[config.mk]
export PLATFORM = asap7
export DESIGN_NAME = port_arbiter_flat
export DESIGN_NICKNAME = d
export VERILOG_FILES = /design/src/rtl/port_arbiter_pkg.sv /design/src/rtl/port_arbiter_if.sv /design/src/rtl/port_arbiter_rr_arbiter.sv /design/src/rtl/port_arbiter.sv /design/src/flat_wrapper.sv
export SDC_FILE = /design/constraint.sdc
export NUM_CORES = 1
export LEC_CHECK = 0
export BUFFER_PORTS_ARGS = -buffer_cell BUFx2_ASAP7_75t_R
export CAP_MARGIN = 20
export CORE_ASPECT_RATIO = 2
export CORE_MARGIN = 1.5
export CORE_UTILIZATION = 56
export CORNER = TC
export DETAILED_ROUTE_END_ITERATION = 16
export GPL_TIMING_DRIVEN = 0
export MAX_ROUTING_LAYER = M5
export PLACE_DENSITY = 0.95
export SYNTH_ARGS = -nofsm -noshare
export SYNTH_HDL_FRONTEND = slang
export SYNTH_HIERARCHICAL = 1
export SYNTH_MINIMUM_KEEP_SIZE = 0
export SYNTH_SLANG_ARGS = --single-unit
[constraint.sdc]
# times in ps, capacitances in fF
create_clock -name i_clk -period 1540 [get_ports i_clk]
set_clock_uncertainty 15 [all_clocks]
set_input_delay 154 -clock i_clk [delete_from_list [all_inputs] [get_ports i_clk]]
set_output_delay 154 -clock i_clk [all_outputs]
set_load 5 [all_outputs]
[src/rtl/port_arbiter_pkg.sv]
// Shared NoC router constants: port count, packet width and router port indices.
package pa_noc;

  localparam int N_PORTS      = 5;
  localparam int PACKET_WIDTH = 16;

  typedef enum logic [2:0] {
    NI    = 3'd0,
    NORTH = 3'd1,
    SOUTH = 3'd2,
    EAST  = 3'd3,
    WEST  = 3'd4
  } port_e;

  // Index width that stays legal for a single-port configuration.
  function automatic int idxWidth(input int n);
    return (n > 1) ? $clog2(n) : 1;
  endfunction

endpackage

[src/rtl/port_arbiter_if.sv]
// Request/accept bundle between the input ports and one router output port.
interface port_arbiter_if
  import pa_noc::*;
#(
  parameter int N_PORTS      = pa_noc::N_PORTS,
  parameter int PACKET_WIDTH = pa_noc::PACKET_WIDTH
);
  localparam int IDX_W = idxWidth(N_PORTS);

  logic [N_PORTS-1:0]              i_valid;
  logic [N_PORTS*PACKET_WIDTH-1:0] i_packet;
  logic [N_PORTS-1:0]              o_ready;
  logic [PACKET_WIDTH-1:0]         o_packet;
  logic                            o_valid;
  logic                            i_ready;
  logic [IDX_W-1:0]                o_grantIdx;

  // Traffic sources and the downstream consumer sit on the master side.
  modport master (
    output i_valid, i_packet, i_ready,
    input  o_ready, o_packet, o_valid, o_grantIdx
  );

  modport slave (
    input  i_valid, i_packet, i_ready,
    output o_ready, o_packet, o_valid, o_grantIdx
  );

endinterface

[src/rtl/port_arbiter_rr_arbiter.sv]
// Combinational rotating-priority pick: first set request at or above ptr, wrapping.
module rr_arbiter
  import pa_noc::*;
#(
  parameter int N_PORTS = pa_noc::N_PORTS,
  parameter int IDX_W   = idxWidth(N_PORTS)
) (
  input  logic [N_PORTS-1:0] req,
  input  logic [IDX_W-1:0]   ptr,
  output logic [N_PORTS-1:0] grant,
  output logic [IDX_W-1:0]   idx
);

  logic found;
  int   k;

  always_comb begin
    grant = '0;
    idx   = '0;
    found = 1'b0;
    k     = 0;
    for (int i = 0; i < N_PORTS; i++) begin
      k = int'(ptr) + i;
      if (k >= N_PORTS) k = k - N_PORTS;
      if (!found && req[k]) begin
        found    = 1'b1;
        grant[k] = 1'b1;
        idx      = IDX_W'(k);
      end
    end
  end

endmodule

[src/rtl/port_arbiter.sv]
// One router output port: round-robin over the inputs into a single registered output slot.
module port_arbiter
  import pa_noc::*;
#(
  parameter int N_PORTS      = pa_noc::N_PORTS,
  parameter int PACKET_WIDTH = pa_noc::PACKET_WIDTH
) (
  input logic           i_clk,
  input logic           i_srst,
  port_arbiter_if.slave bus
);

  localparam int IDX_W = idxWidth(N_PORTS);

  localparam logic [0:0] EMPTY = 1'b0;
  localparam logic [0:0] FULL  = 1'b1;

  logic [0:0]              state_p1;
  logic [PACKET_WIDTH-1:0] packet_p1;
  logic [IDX_W-1:0]        grantIdx_p1;
  logic [IDX_W-1:0]        rrPtr;

  logic [N_PORTS-1:0]      grant;
  logic [IDX_W-1:0]        winIdx;
  logic [IDX_W-1:0]        nextPtr;
  logic [PACKET_WIDTH-1:0] winPacket;
  logic                    slotFree;
  logic                    inXfer;
  logic                    outXfer;

  rr_arbiter #(
    .N_PORTS (N_PORTS),
    .IDX_W   (IDX_W)
  ) u_rr (
    .req   (bus.i_valid),
    .ptr   (rrPtr),
    .grant (grant),
    .idx   (winIdx)
  );

  // Slot can take a packet when empty or when its occupant leaves this same edge.
  assign slotFree    = (state_p1 == EMPTY) || bus.i_ready;
  assign bus.o_ready = (slotFree && !i_srst) ? grant : '0;
  assign inXfer      = |bus.o_ready;
  assign outXfer     = (state_p1 == FULL) && bus.i_ready;
  assign nextPtr     = (winIdx == IDX_W'(N_PORTS - 1)) ? '0 : winIdx + 1'b1;

  always_comb begin
    winPacket = '0;
    for (int k = 0; k < N_PORTS; k++) begin
      if (grant[k]) winPacket = bus.i_packet[k*PACKET_WIDTH +: PACKET_WIDTH];
    end
  end

  // ---- stage p1: registered output slot ----
  always_ff @(posedge i_clk) begin
    if (i_srst) begin
      state_p1    <= EMPTY;
      packet_p1   <= '0;
      grantIdx_p1 <= '0;
      rrPtr       <= '0;
    end else if (inXfer) begin
      state_p1    <= FULL;
      packet_p1   <= winPacket;
      grantIdx_p1 <= winIdx;
      rrPtr       <= nextPtr;
    end else if (outXfer) begin
      state_p1    <= EMPTY;
      packet_p1   <= '0;
      grantIdx_p1 <= '0;
    end
  end

  assign bus.o_valid    = state_p1;
  assign bus.o_packet   = packet_p1;
  assign bus.o_grantIdx = grantIdx_p1;

endmodule
[src/flat_wrapper.sv]
// flat-port wrapper written by rule: the top's interface ports become plain ports
module port_arbiter_flat import pa_noc::*;
#(
  parameter int N_PORTS      = pa_noc::N_PORTS,
  parameter int PACKET_WIDTH = pa_noc::PACKET_WIDTH
)
  (i_clk, i_srst, bus_i_valid, bus_i_packet, bus_i_ready, bus_o_ready, bus_o_packet, bus_o_valid, bus_o_grantIdx);
  port_arbiter_if #(.N_PORTS(N_PORTS), .PACKET_WIDTH(PACKET_WIDTH)) bus_i ();
  input logic i_clk;
  input logic i_srst;
  input wire logic [$bits(bus_i.i_valid)-1:0] bus_i_valid;
  input wire logic [$bits(bus_i.i_packet)-1:0] bus_i_packet;
  input wire logic [$bits(bus_i.i_ready)-1:0] bus_i_ready;
  output wire logic [$bits(bus_i.o_ready)-1:0] bus_o_ready;
  output wire logic [$bits(bus_i.o_packet)-1:0] bus_o_packet;
  output wire logic [$bits(bus_i.o_valid)-1:0] bus_o_valid;
  output wire logic [$bits(bus_i.o_grantIdx)-1:0] bus_o_grantIdx;
  assign bus_i.i_valid = bus_i_valid;
  assign bus_i.i_packet = bus_i_packet;
  assign bus_i.i_ready = bus_i_ready;
  assign bus_o_ready = bus_i.o_ready;
  assign bus_o_packet = bus_i.o_packet;
  assign bus_o_valid = bus_i.o_valid;
  assign bus_o_grantIdx = bus_i.o_grantIdx;
  port_arbiter #(.N_PORTS(N_PORTS), .PACKET_WIDTH(PACKET_WIDTH)) u_core (.i_clk(i_clk), .i_srst(i_srst), .bus(bus_i));
endmodule
==> flow_summary_export.csv <==
group,metric,value,unit
layout,drive_gt1_share,44.3,%
layout,final_common_cell,"BUFx2",
setup_path,critPathLaunchType,"primary input",
synth,ys_types,33,
floorplan,io_pins,113,
floorplan,dieWidth,8.89,um
setup_path,path_class,"in2out",
setup_path,crit_required,1371,ps
global_route,grt_pass1_wl,1830,um
synth,yosysWarnings,34,
clock_network,cts_tree,"done",
floorplan,die_area,131,um^2
global_route,grt_use_total,14.2,%
clock_network,clk_latency,54,ps
timing,fin_setup_tns,0,ps
setup_path,end_kind,"output port",
clock_network,clock_sinks,23,
clock_network,clockBufferDepth,2,
synth,synthesis.area,38.8,um^2
synth,ys_seq_area_share,17.3,%
global_route,grt_pass1_vias,3920,
detailed_routing,drc_errors,0,
timing,rsz0062_at_grt,"false",
place,portBuffers,112,
timing,finalCritPeriodShare,49.7,%
setup_path,path_max_fanout,10,
timing,slew_violations,0,
clock_network,path_clk_slew,25,ps
clock_network,cts_buffers,3,
clock_network,cts_setup_buffers,0,
layout,mostFrequentLayoutCells,"128 x BUFx2, 65 x INVx1, 45 x AO21x1, 36 x AND2x2, 26 x NAND2x1",
clock_network,clockRootBuffer,"BUFx4",
layout,fin_cells,576,
global_route,grt_max_degree,14,
layout,fillers,344,
place,gp_congestion,0.682,
clock_network,cts-hold-fix-buffers,0,
detailed_routing,wl_m3,660,um
timing,hold_viol_final,0,
global_route,overflow,0,
timing,finalCriticalPeriod,765,ps
synth,avgSynthCellArea,0.104,um^2
detailed_routing,wl_m4,88,um
layout,multi_input_area,26.3,um^2
floorplan,chipHeight,14.8,um
synth,synthCells,374,
place,dp_cells,572,
worst_hold_path,min_path_type,"reg2reg",
clock_network,cts_resized,0,
detailed_routing,routed_via_density,6.92,
flow_run,maxCapViolCount,0,
setup_path,crit_arrival,596,ps
layout,final_nets,579,
detailed_routing,dr.pass1.iters,4,
layout,ff_latch_area,6.71,um^2
detailed_routing,dr.first_iter.drc_count,80,
timing,tightest_slew,74.0,ps
detailed_routing,ant_nets,0,
synth,syn_nets,462,
run_status,status,"completed",
detailed_routing,via_count,3988,
timing,setup_violations,0,
layout,antennaDiodeCount,0,
clock_network,htree_levels,1,
synth,ys_ff_latch,23,
timing,clock.fmax,1310,MHz
detailed_routing,wl_m2,333,um
detailed_routing,routed_wl,1190,um
place,dp_hpwl,1040,um
floorplan,rows,43,
floorplan,core-area,67.7,um^2
floorplan,floorplan.initialDensity,57.3,%
timing,slew-limit-headroom,76.9,%
layout,syn_to_final_growth,28.8,%
detailed_routing,wire_per_inst,2.07,um
==> kinds of logic (layout without fill, tap and decap cells) <==
logic type,count (synthesis),count (layout),share of synthesized area (%)
xor+xnor,3,3,1.24
flops,23,23,17.3
buf+inv,97,213,14.9
compound gates,138,138,40.2
simple gates,113,113,26.4
==> worst max-delay path, stage by stage <==
cell      delay (ps)
BUFx2             23
AND2x2            23
AO21x1            29
AOI211x1          23
AO21x1            49
AND3x1            41
AND2x2            32
AO32x1            27
OR3x1             19
BUFx6f            19
BUFx2             39
BUFx2             51
AND3x1            33
BUFx2             28
==> path summary, 6_finish.rpt <==
path,start,end,slack [ps],depth (start not counted)
worst min-delay path,u_core/rrPtr[2],u_core/rrPtr[2],46,1
worst min register to register,u_core/rrPtr[2],u_core/rrPtr[2],46,1
worst max register to register,u_core/rrPtr[2],u_core/bus.o_packet[8],938,15
worst max-delay path,bus_i_valid[2],bus_o_ready[2],775,14
==> metal layers <==
metal	vias to the layer above	share of wire [%]	global-route usage (%)
M3	325	55	26.5
M7	-	0	-
M6	0	0	-
M1	1552	-	-
M4	72	7.4	1.54
M2	2039	28	17.5
M5	0	9.3	6.58
==> per-stage QoR <==
| stage | util (%) | setup WS, ps | cell area, um^2 | hold slack, ps |
|---|---|---|---|---|
| CTS | 73.9 | 782 | 50.0 | 46.3 |
| finish | 73.9 | 775 | 50.0 | 45.7 |
| detailed placement | 73.1 | 782 | 49.5 | 45.2 |
| floorplan | - | 849 | 38.8 | 40.8 |
| global placement | 73.1 | 786 | 49.5 | 43.5 |
| global route | 73.9 | 760 | 50.0 | 49.4 |
==> layout make-up <==
class | instances | area share [%]
plain buffers | 29 | 5.54
clock buffers | 4 | 1.02
inverters | 68 | 6.06
multi-input cells | 254 | 52.6
flip-flops and latches | 23 | 13.4
well taps | 86 | 5.01
repair buffers | 112 | 16.3
==> cell usage after synthesis (all sizes together) <==
cell | instances | area [um^2]
INV | 68 | 3.03
AO21 | 45 | 3.94
AND2 | 36 | 3.15
BUF | 29 | 2.77
NAND2 | 26 | 2.27
AO32 | 24 | 2.80
DFFHQN | 23 | 6.71
AOI21 | 19 | 2.22
AO221 | 18 | 2.62
AND3 | 16 | 1.41
NOR2 | 11 | 1.08
OA211 | 11 | 1.28
OA21 | 9 | 0.919
OR4 | 7 | 0.714
AND4 | 6 | 0.612
AO22 | 5 | 0.656
OR2 | 5 | 0.437
OR3 | 5 | 0.437
AOI211 | 3 | 0.525
XNOR2 | 2 | 0.321
AO211 | 1 | 0.233
AOI22 | 1 | 0.146
OA33 | 1 | 0.146
OAI21 | 1 | 0.117
OR5 | 1 | 0.117
XOR2 | 1 | 0.160
==> sequential cells by signal, summed over array words and instances (netlist names) <==
register and flops:
u_core/bus.o_grantIdx 3, u_core/bus.o_packet 16, u_core/bus.o_valid 1, u_core/rrPtr 3
Power is left out: the tool's default activity adds up to more than one toggle a clock period on the data nets, which glitch-free logic cannot reach.
